==> config.mk <==
export PLATFORM = ihp-sg13g2
export DESIGN_NAME = sfx_voice_mixer
export DESIGN_NICKNAME = d
export VERILOG_FILES = /design/src/rtl/sfx_voice_mixer.sv
export SDC_FILE = /design/constraint.sdc
export NUM_CORES = 1
export LEC_CHECK = 0
export ABC_AREA = 1
export ABC_CLOCK_PERIOD_IN_PS = 2750
export CAP_MARGIN = 10
export CORE_ASPECT_RATIO = 1.5
export CORE_MARGIN = 24
export CORE_UTILIZATION = 28
export CTS_CLUSTER_DIAMETER = 60
export DETAILED_ROUTE_END_ITERATION = 7
export DONT_BUFFER_PORTS = 1
export PLACE_DENSITY = 0.47
export SYNTH_ARGS = -nofsm -noshare
export SYNTH_HDL_FRONTEND = slang
export SYNTH_SLANG_ARGS = --single-unit
==> constraint.sdc <==
create_clock -name CLOCK_50 -period 2.75 [get_ports CLOCK_50]
set_input_delay 0.4125 -clock CLOCK_50 [delete_from_list [all_inputs] [get_ports CLOCK_50]]
set_output_delay 0.4125 -clock CLOCK_50 [all_outputs]
set_load 0.005 [all_outputs]
==> src/rtl/sfx_voice_mixer.sv <==
// Multi-voice sound-effect player: per-voice ROM walkers, saturating gain mixer,
// and a small first-word-fall-through FIFO feeding the codec write handshake.
module sfx_voice_mixer #(
   parameter int NV         = 2,
   parameter int AW         = 15,
   parameter int LEN        = 32768,
   parameter int ROM_LAT    = 1,
   parameter int TICK_DIV   = 1024,
   parameter int GAIN_SHIFT = 4,
   parameter int FIFO_DEPTH = 4
) (
   input  logic             CLOCK_50,
   input  logic             reset,
   input  logic [NV-1:0]    trig,
   output logic [NV*AW-1:0] rom_addr,
   input  logic [NV*24-1:0] rom_q,
   input  logic             write_ready,
   output logic             write,
   output logic [23:0]      writedata_left,
   output logic [23:0]      writedata_right,
   output logic [NV-1:0]    busy,
   output logic             overflow
);

   localparam int TW = (TICK_DIV > 1) ? $clog2(TICK_DIV) : 1;
   localparam int SW = 24 + $clog2(NV) + GAIN_SHIFT;
   localparam int PW = (FIFO_DEPTH > 1) ? $clog2(FIFO_DEPTH) : 1;
   localparam logic signed [SW-1:0] SAT_HI = {{(SW-23){1'b0}}, {23{1'b1}}};
   localparam logic signed [SW-1:0] SAT_LO = {{(SW-23){1'b1}}, {23{1'b0}}};

   typedef enum logic {S_IDLE, S_PLAY} voice_t;

   logic [TW-1:0] r_tick_cnt;
   logic          w_tick;

   assign w_tick = (r_tick_cnt == TW'(TICK_DIV - 1));

   always_ff @(posedge CLOCK_50) begin
      if (reset)       r_tick_cnt <= '0;
      else if (w_tick) r_tick_cnt <= '0;
      else             r_tick_cnt <= r_tick_cnt + TW'(1);
   end

   logic signed [SW-1:0] w_term [NV];

   genvar gi;
   generate
      for (gi = 0; gi < NV; gi++) begin : g_voice
         voice_t        r_state, w_state_next;
         logic [AW-1:0] r_addr, w_addr_next;
         logic [AW-1:0] r_rom_addr;
         logic          r_act;

         // A trigger wins over the tick advance in the same cycle.
         always_comb begin
            w_state_next = r_state;
            w_addr_next  = r_addr;
            if (trig[gi]) begin
               w_state_next = S_PLAY;
               w_addr_next  = '0;
            end else if (w_tick && (r_state == S_PLAY)) begin
               if (r_addr == AW'(LEN - 1)) begin
                  w_state_next = S_IDLE;
                  w_addr_next  = '0;
               end else begin
                  w_addr_next = r_addr + AW'(1);
               end
            end
         end

         always_ff @(posedge CLOCK_50) begin
            if (reset) begin
               r_state    <= S_IDLE;
               r_addr     <= '0;
               r_rom_addr <= '0;
               r_act      <= 1'b0;
            end else begin
               r_state <= w_state_next;
               r_addr  <= w_addr_next;
               if (w_tick) begin
                  r_rom_addr <= r_addr;
                  r_act      <= (r_state == S_PLAY);
               end
            end
         end

         assign busy[gi]               = (r_state == S_PLAY);
         assign rom_addr[gi*AW +: AW]  = r_rom_addr;
         assign w_term[gi] = r_act ? SW'($signed(rom_q[gi*24 +: 24])) : '0;
      end
   endgenerate

   logic signed [SW-1:0] w_sum;
   logic signed [SW-1:0] w_shift;
   logic [23:0]          w_sat;

   always_comb begin
      w_sum = '0;
      for (int i = 0; i < NV; i++) w_sum = w_sum + w_term[i];
      w_shift = w_sum <<< GAIN_SHIFT;
      if (w_shift > SAT_HI)      w_sat = 24'h7FFFFF;
      else if (w_shift < SAT_LO) w_sat = 24'h800000;
      else                       w_sat = w_shift[23:0];
   end

   // r_dly[k] marks cycle t+1+k after a tick; rom_q is valid at index ROM_LAT.
   logic [ROM_LAT:0] r_dly;
   logic [23:0]      r_mix;
   logic             r_mix_vld;

   always_ff @(posedge CLOCK_50) begin
      if (reset) begin
         r_dly     <= '0;
         r_mix     <= '0;
         r_mix_vld <= 1'b0;
      end else begin
         r_dly     <= {r_dly[ROM_LAT-1:0], w_tick};
         r_mix_vld <= r_dly[ROM_LAT];
         if (r_dly[ROM_LAT]) r_mix <= w_sat;
      end
   end

   logic [23:0]   r_mem [FIFO_DEPTH];
   logic [PW-1:0] r_wr_ptr, r_rd_ptr;
   logic [PW:0]   r_count;
   logic          w_empty, w_full, w_pop, w_push;

   assign w_empty = (r_count == '0);
   assign w_full  = (r_count == (PW+1)'(FIFO_DEPTH));
   assign w_pop   = write_ready & ~w_empty;
   assign w_push  = r_mix_vld & (~w_full | w_pop);

   always_ff @(posedge CLOCK_50) begin
      if (w_push) r_mem[r_wr_ptr] <= r_mix;
   end

   always_ff @(posedge CLOCK_50) begin
      if (reset) begin
         r_wr_ptr <= '0;
         r_rd_ptr <= '0;
         r_count  <= '0;
         overflow <= 1'b0;
      end else begin
         if (w_push) r_wr_ptr <= r_wr_ptr + PW'(1);
         if (w_pop)  r_rd_ptr <= r_rd_ptr + PW'(1);
         r_count <= r_count + (PW+1)'(w_push) - (PW+1)'(w_pop);
         if (r_mix_vld && w_full && !w_pop) overflow <= 1'b1;
      end
   end

   assign write           = w_pop;
   assign writedata_left  = w_empty ? 24'h0 : r_mem[r_rd_ptr];
   assign writedata_right = writedata_left;

endmodule
==> results by stage, run 1 <==
Routing:
- The remaining number of nets flagged by the antenna check after routing is 0.
- The wire length the detailed router placed on Metal2 is 18.3 mm.
- The number of DRC markers after the initial detailed-route iteration is 276.
- After detailed routing, the Metal3 layer carries 17.2 mm of wire.
- Across all layers, the routed design uses 7,964 vias.
- After detailed routing, the Metal4 layer carries 335 um of wire.
- The number of search-and-repair iterations in the first detailed-routing pass is 5.
- In the routed design, unresolved DRC markers number 0.
- For this block, the routed nets add up to 35.8 mm of wire.
- The vias per cell is 5.18.
- The wire length per cell is 23.3 um.

Flow run:
- The max-capacitance violation count is 0.

Synth:
- The mean cell area of the mapped netlist is 14.4 sq um.
- The share of the yosys chip area belonging to registers is 0.508.
- The synthesized design contains 192 register bits.
- The gate count of the mapped netlist is 1,288.
- The count of distinct cell types in the synthesized netlist is 28.
- The count of warnings emitted by yosys is 1.
- In this run the cell area of the synthesized design comes to 18,500 sq um.

Layout:
- Relative to the synthesized area, the layout overhead comes to 19.4%.
- 0 antenna diodes ended up in the layout.
- At the end of the flow, the number of nets in the layout was 1,593.
- Of the cells placed in the final design, the portion with a size suffix greater than 1 is 0.0936.

Clock network:
- The clock insertion delay at the later pin of the skew report is 0.29 ns.
- The count of clock tree sinks is 192.
- TritonCTS built the clock tree.
- After clock tree synthesis, the flow added hold-fix buffers numbering 0.
- In this run the clock root is driven by a buf_16.
- The clock input transition at the sequential cells of the worst setup and hold paths is 0.02 ns.
- The number of buffers inserted during clock tree synthesis is 49.
- In this run the number of H-tree levels came out at 5.
- The worst-case clock buffer depth is 3.

Critical path:
- By instance count, the cell type seen most on the critical path is nand2_2.
- For this design, the slowest cell found on the critical path is dfrbpq_2.
- The worst endpoint required time is 2.92 ns.
- The worst setup path is launched from a flip-flop.
- At the worst endpoint, the arrival time is 2.64 ns.
- The category of the critical setup timing path is flip-flop to flip-flop.
- STA classifies the critical path endpoint as a flip-flop.
- The peak per-stage delay on the critical path is 0.23 ns.
- The maximum fanout count along the critical path is 8.

Timing:
- The final number of max-transition violations came to 0.
- The worst path meets setup with 0.282 ns of slack.
- Headroom to the max-slew limit came out at 0.835.
- Across the routed clock network, the largest skew measured is 0.00589 ns.
- The max-fanout violation count came to 1.
- Derived from the worst setup path, the maximum achievable clock frequency is 405 MHz.
- The hold slack is 0.176 ns.
- The shortest period the worst path allows is 2.47 ns.
- The number of setup violations in the final report is 0.
- The final-report hold violation count was 0.
- The pin slew with the least headroom to its limit is 0.414 ns.
- The share of the clock period used by the worst path after layout is 0.897.

Place:
- In this run the tool buffered the top-level ports with 0 buffer cells.
- The placer's final routability congestion estimate is 0.521.
- The half-perimeter wire length of the detailed placement result is 28.4 mm.
- The setup slack after placement is -0.000712 ns.

Status:
- The flow ran to the end, but the final reports show violations.
- The checks that failed: max-fanout violations.

Die:
- The number of top-level pins is 135.
- The number of tap cells added at floorplan is 0.
- The initialized floorplan defines 82 standard-cell rows.
- The floorplan step defined a die boundary enclosing 93,600 sq um.
- The starting density of the core is 0.285.
- The die is 258 um wide.
- In this run the vertical extent of the chip is 363 um.
- The area of the core is 65,000 sq um.

Global routing:
- The via count of the first global-routing pass came to 8,499.
- The total routing usage reported by global routing is 0.0516.
- The aggregate global routing overflow is 0.
- The first global-routing pass estimated 55.0 mm of wire.
- The initial antenna violation count is 0.
- The largest net degree at the start of global routing is 20.

Pwr:
- The maximum VDD drop is 4870 uV.
- Summed over all cells, the static leakage comes to 2760 nW.
- The total power per unit cell area is 362 nW/um^2.

Worst hold path:
- The path class of the lowest-slack min-delay path is input pin to flip-flop.
-- flip-flops by register name (all words and copies together) (netlist names), named ones only --
name / cells
r_mem: 84
g_voice.r_addr: 30
g_voice.r_rom_addr: 30
r_mix: 21
r_tick_cnt: 10
r_count: 3
g_voice.r_act: 2
g_voice.r_state: 2
r_dly: 2
r_rd_ptr: 2
r_wr_ptr: 2
overflow: 1
r_mix_vld: 1
-- Yosys cell counts (all sizes together) --
cell type    n  area share
nand2b      47       0.023
nor2       145       0.060
o21ai      155       0.076
nand2      267        0.12
tiehi        1     0.00039
or2          1     0.00049
nor4         1     0.00059
inv        154       0.046
a21oi       60       0.030
and2         3      0.0015
and3         1     0.00069
dfrbpq     192        0.51
buf         89       0.044
nor2b       24       0.012
xnor2       17       0.013
nand4        6      0.0035
xor2        14       0.011
nor3        53       0.026
and4         1     0.00078
nand3       57       0.028
-- final timing paths --
check | start | end | slack (ns) | depth (start not counted)
min reg2reg | r_dly[0]$_SDFF_PP0_ | r_dly[1]$_SDFF_PP0_ | 0.26 | 1
min | reset | g_voice[0].r_state$_SDFFE_PP0P_ | 0.18 | 1
max reg2reg | g_voice[1].r_act$_SDFFE_PP0P_ | r_mix[21]$_SDFFE_PP0P_ | 0.28 | 32
max | g_voice[1].r_act$_SDFFE_PP0P_ | r_mix[21]$_SDFFE_PP0P_ | 0.28 | 32
-- cell usage in the layout, fill, tap and decap left out, types with 2 or more instances in the layout --
master    Yosys  layout
nor2b_1      23      22
dfrbpq_1    192     190
buf_1        83      91
xnor2_1      17      17
o21ai_1     155     155
xor2_1       14      14
a21oi_1      59      59
nand2_2      53      56
buf_8         3       2
inv_2         7       7
and2_1        3       3
nor2b_2       1       2
buf_16        3      49
buf_2         0       5
dfrbpq_2      0       2
nand2b_1     47      47
inv_1       146     146
nand4_1       6       6
nor2_1      129     127
nand2_1     214     211
nor3_1       53      53
tiehi         1     192
nand3_1      57      57
nor2_2       16      18
-- layer usage --
layer / part of all wire / track usage
Metal5: 0 / 0
Metal4: 0.0093 / 0
Metal3: 0.48 / 0.0927
Metal2: 0.51 / 0.115
-- worst max-delay path: cells and delay by family (launching register included) --
kind                   cells  cell delay, ns
AOI/OAI and AO/OA          1            0.05
buffers and inverters      3            0.30
DFF                        1            0.23
and+or+nand+nor           28            1.76
-- through the flow --
step | utilization | setup TNS, ns | std cells | cell area (sq um) | total power, mW
after global routing | 0.340 | -0.198 | 1538 | 22100 | 8.27
final | 0.340 | 0 | 1538 | 22100 | 7.99
after detailed placement | 0.303 | -0.00122 | 1472 | 19700 | 4.44
after CTS | 0.337 | 0 | 1521 | 21900 | 8.08
after floorplan | - | 0 | 1479 | 19900 | 4.33
after global placement | 0.303 | 0 | 1472 | 19700 | 4.44
-- layout make-up --
class	count	area (sq um)
clock buffer	49	2220
fill	4341	42900
inverter	154	856
multi-input combinational	852	7450
sequential	192	9410
tie	192	1390
timing repair buffer	99	767
-- kinds of logic after synthesis --
| family | synth area share |
|---|---|
| xor+xnor | 0.0243 |
| compound gates | 0.106 |
| flops | 0.508 |
| simple gates | 0.272 |
| other cells | 0.000392 |
| buf+inv | 0.0900 |
-- where the power goes --
| part | total, mW | switching, mW | internal, mW |
|---|---|---|---|
| Combinational | 0.506 | 0.365 | 0.141 |
| Sequential | 3.89 | 0.0298 | 3.86 |
| Clock | 3.59 | 1.01 | 2.58 |
| Total | 7.99 | 1.41 | 6.59 |
-- timing repair --
| item | CTS | global route |
|---|---|---|
| setup buffers | 0 | 17 |
| setup endpoints to repair | 0 | 18 |
| gates resized for setup | 0 | 15 |
| hold endpoints to repair | 0 | 0 |
Power figures use the tool's default switching activity.
==> inputs of run 2 (changes only) <==
--- a/config.mk
+++ b/config.mk
@@ -6,7 +6,7 @@
 export NUM_CORES = 1
 export LEC_CHECK = 0
 export ABC_AREA = 1
-export ABC_CLOCK_PERIOD_IN_PS = 2750
+export ABC_CLOCK_PERIOD_IN_PS = 2600
 export CAP_MARGIN = 10
 export CORE_ASPECT_RATIO = 1.5
 export CORE_MARGIN = 24
==> constraint.sdc (replaced) <==
create_clock -name CLOCK_50 -period 2.6 [get_ports CLOCK_50]
set_input_delay 0.39 -clock CLOCK_50 [delete_from_list [all_inputs] [get_ports CLOCK_50]]
set_output_delay 0.39 -clock CLOCK_50 [all_outputs]
set_load 0.005 [all_outputs]
==> run 2 against run 1 <==
- the flow still finishes with violations (max-fanout violations)
- power grew 5.9%
- cell area grew 1.1%
- die area is the same
- utilization grew 0.38 points
- flip-flop and latch count is the same
- via count grew 1.1%
- critical path depth shrank 1
- clock skew shrank 0.00076 ns
==> results by stage, run 2 (same netlist as run 1, synthesis figures left out) <==
Status:
- The run finished, with violations left.
- The final reports fail on max-fanout violations.

Timing:
- The tightest slew margin relative to the limit is 0.829 (-0.00537).
- The final-report hold violation count is 0 (unchanged).
- The share of the clock period used by the worst path after layout is 0.951 (+0.0538).
- The final number of max-transition violations was 0 (unchanged).
- Setup repair after global routing could not meet its margin everywhere.
- The worst setup skew after layout was 0.00513 ns (-0.000756 ns).
- The highest clock rate is 404 MHz (-0.21%).
- The hold slack is 0.149 ns (-0.0262 ns).
- The shortest period the worst path allows was 2.47 ns (+0.00519 ns).
- The max-fanout violation count came to 1 (unchanged).
- The pin slew with the least headroom to its limit is 0.428 ns (+0.0135 ns).
- The number of setup violations in the final report was 0 (unchanged).

Layout:
- The top cell types in the final layout, fill and taps aside, are nand2_1 (209), tiehi (192), dfrbpq_1 (190), o21ai_1 (155), inv_1 (146).
- The library cell used most frequently in the layout, excluding fill and tap cells, is nand2_1.
- The number of nets in the layout is 1,613 (+1.3%).
- In the final layout, the registers with the most flip-flops are r_mem (84), g_voice.r_addr (30), g_voice.r_rom_addr (30).
- The proportion of layout cells with a drive suffix above 1 was 0.100 (+0.00650).
- The total inserted antenna cells came to 0 (unchanged).
- The area added between synthesis and finish is 20.8%.
- The area used by sequential logic in the layout is 9410 sq um (unchanged).
- The area of combinational cells with multiple inputs is 7490 sq um (+0.49%).
- The number of flip-flops under the largest register name came to 84 (unchanged).
- Ranked by flip-flop count, first place goes to r_mem.
- The final core utilization is 0.344 (+0.00382).
- The filler cell count is 4,321 (-0.46%).

Pwr:
- The net switching fraction of the power is 0.177 (+0.000922).
- The total power per unit cell area is 379 nW/um^2 (+4.7%).
- The portion of total power attributed to combinational logic is 0.063 (about the same).
- The leakage power figure was 2750 nW (-0.44%).
- The reported net switching power is 1.50 mW (+6.5%).
- The maximum VDD drop is 10,500 uV (+120%).
- The internal power contribution is 6.97 mW (+5.8%).
- The fraction of power consumed by sequential logic is 0.486 (about the same).
- The clock group share of total power came to 0.451 (about the same).

Clock network:
- The tree is rooted in a buf_16.
- The number of levels in the clock H-tree came to 5 (unchanged).
- The clock insertion delay at the later pin of the skew report came to 0.30 ns (about the same).
- The number of buffers inserted during clock tree synthesis is 49 (unchanged).
- The TritonCTS clock tree is done.
- The worst-case clock buffer depth came to 3 (unchanged).
- The number of buffers inserted for hold repair after clock tree synthesis is 0 (unchanged).
- The count of clock tree sinks is 192 (unchanged).
- The clock input transition at the sequential cells of the worst setup and hold paths is 0.02 ns (about the same).

Critical path:
- The peak per-stage delay on the critical path came to 0.25 ns (+0.02 ns).
- The slowest library cell on the worst path is dfrbpq_2.
- The worst setup path is captured at a flip-flop.
- In this design, the critical path's most frequently occurring cell is nand2_2.
- The critical path arrival is 2.65 ns (about the same).
- The maximum fanout count along the critical path is 8 (unchanged).
- STA classifies the critical path startpoint as a flip-flop.
- The category of the critical setup timing path is flip-flop to flip-flop.
- The worst endpoint required time is 2.78 ns (-0.14 ns).

Global routing:
- The initial antenna violation count is 0 (unchanged).
- The via count of the first global-routing pass came to 8,500 (+0.012%).
- The global-route wire length before repair is 55.3 mm (+0.46%).
- The total routing usage reported by global routing is 0.0516 (about the same).
- The largest net degree at the start of global routing is 20 (unchanged).
- The aggregate global routing overflow came to 0 (unchanged).

Flow run:
- The max-capacitance violation count is 0 (unchanged).

Routing:
- The vias per cell is 5.17 (-0.23%).
- The count of vias placed by the detailed router is 8,049 (+1.1%).
- The wire length on Metal3 came to 17.1 mm (-0.47%).
- The Metal4 routed wirelength is 216 um (-36%).
- The wire length the detailed router placed on Metal2 is 18.5 mm (+0.60%).
- The sum of routed wire length over all layers is 35.7 mm (-0.25%).
- The wire length per cell is 22.9 um (-1.5%).
- The number of search-and-repair iterations in the first detailed-routing pass is 4 (-1).
- The remaining number of nets flagged by the antenna check after routing is 0 (unchanged).
- The residual DRC count is 0 (unchanged).
- The number of DRC markers after the initial detailed-route iteration is 249 (-9.8%).

Die:
- The area of the core is 65,000 sq um (unchanged).
- The overall die width came to 258 um (unchanged).
- The y dimension of the die came to 363 um (unchanged).
- The number of top-level pins came to 135 (unchanged).
- The number of tap cells added at floorplan is 0 (unchanged).
- The total number of placement rows is 82 (unchanged).
- The starting density of the core was 0.285 (unchanged).
- The area of the die is 93,600 sq um (unchanged).

Place:
- The placer's final routability congestion estimate is 0.524 (+0.63%).
- The half-perimeter wire length of the detailed placement result is 28.6 mm (+0.90%).
- The number of buffers added on ports is 0 (unchanged).

Worst hold path:
- The worst hold path belongs to the class input pin to flip-flop.
-- run 2: changes by cell type in the layout (fill, tap and decap cells not counted), sizes merged --
cell / delta
buf: +20
-- run 2: worst max-delay path: cells and delay by family, from the launching register on --
kind            cells  cell delay, ns
simple gates       28            1.76
compound gates      2            0.20
buf+inv             1            0.14
flops               1            0.25
-- run 2: path summary, 6_finish.rpt --
| check | slack [ns] | from | endpoint | cells past startpoint |
|---|---|---|---|---|
| setup / recovery | 0.13 | g_voice[1].r_act$_SDFFE_PP0P_ | r_mix[18]$_SDFFE_PP0P_ | 31 |
| hold / removal | 0.15 | reset | g_voice[0].r_state$_SDFFE_PP0P_ | 1 |
| setup reg to reg | 0.13 | g_voice[1].r_act$_SDFFE_PP0P_ | r_mix[18]$_SDFFE_PP0P_ | 31 |
| hold reg to reg | 0.26 | r_dly[0]$_SDFF_PP0_ | r_dly[1]$_SDFF_PP0_ | 1 |
-- run 2: layout make-up --
cell class              instances  share of cell area
flip-flops and latches        192               0.421
multi-input cells             852               0.335
clock buffers                  49              0.0994
tie cells                     192              0.0623
repair buffers                119              0.0438
inverters                     154              0.0383
-- run 2: per-stage QoR --
stage	std cells	instance area, sq um	power [mW]	setup TNS [ns]	setup slack, ns
final	1558	22400	8.47	0	0.127
after global routing	1558	22400	8.75	-2.37	-0.154
after CTS	1540	22100	8.55	0	0.0706
after detailed placement	1491	19900	4.70	-0.0874	-0.0126
after global placement	1491	19900	4.70	0	0.0268
after floorplan	1479	19900	4.58	0	0.169
-- run 2: power by group through the flow --
| stage | Clock [mW] | Sequential [mW] | Combinational, mW |
|---|---|---|---|
| after floorplan | 0 | 4.13 | 0.451 |
| after global placement | 0 | 4.15 | 0.550 |
| after detailed placement | 0 | 4.15 | 0.551 |
| after CTS | 3.88 | 4.12 | 0.554 |
| after global routing | 4.00 | 4.12 | 0.632 |
| final | 3.81 | 4.12 | 0.536 |
-- run 2: what timing repair did --
action | 4_1_cts | 5_1_grt
setup buffers | 0 | 18
pin swaps | 0 | 25
endpoints found under the setup margin | 12 | 22
gates resized for setup | 2 | 21
-- run 2: routing by layer --
metal | share of wire | GRT usage
Metal5 | 0 | 0
Metal4 | 0.0060 | 0
Metal3 | 0.48 | 0.0905
Metal2 | 0.52 | 0.118
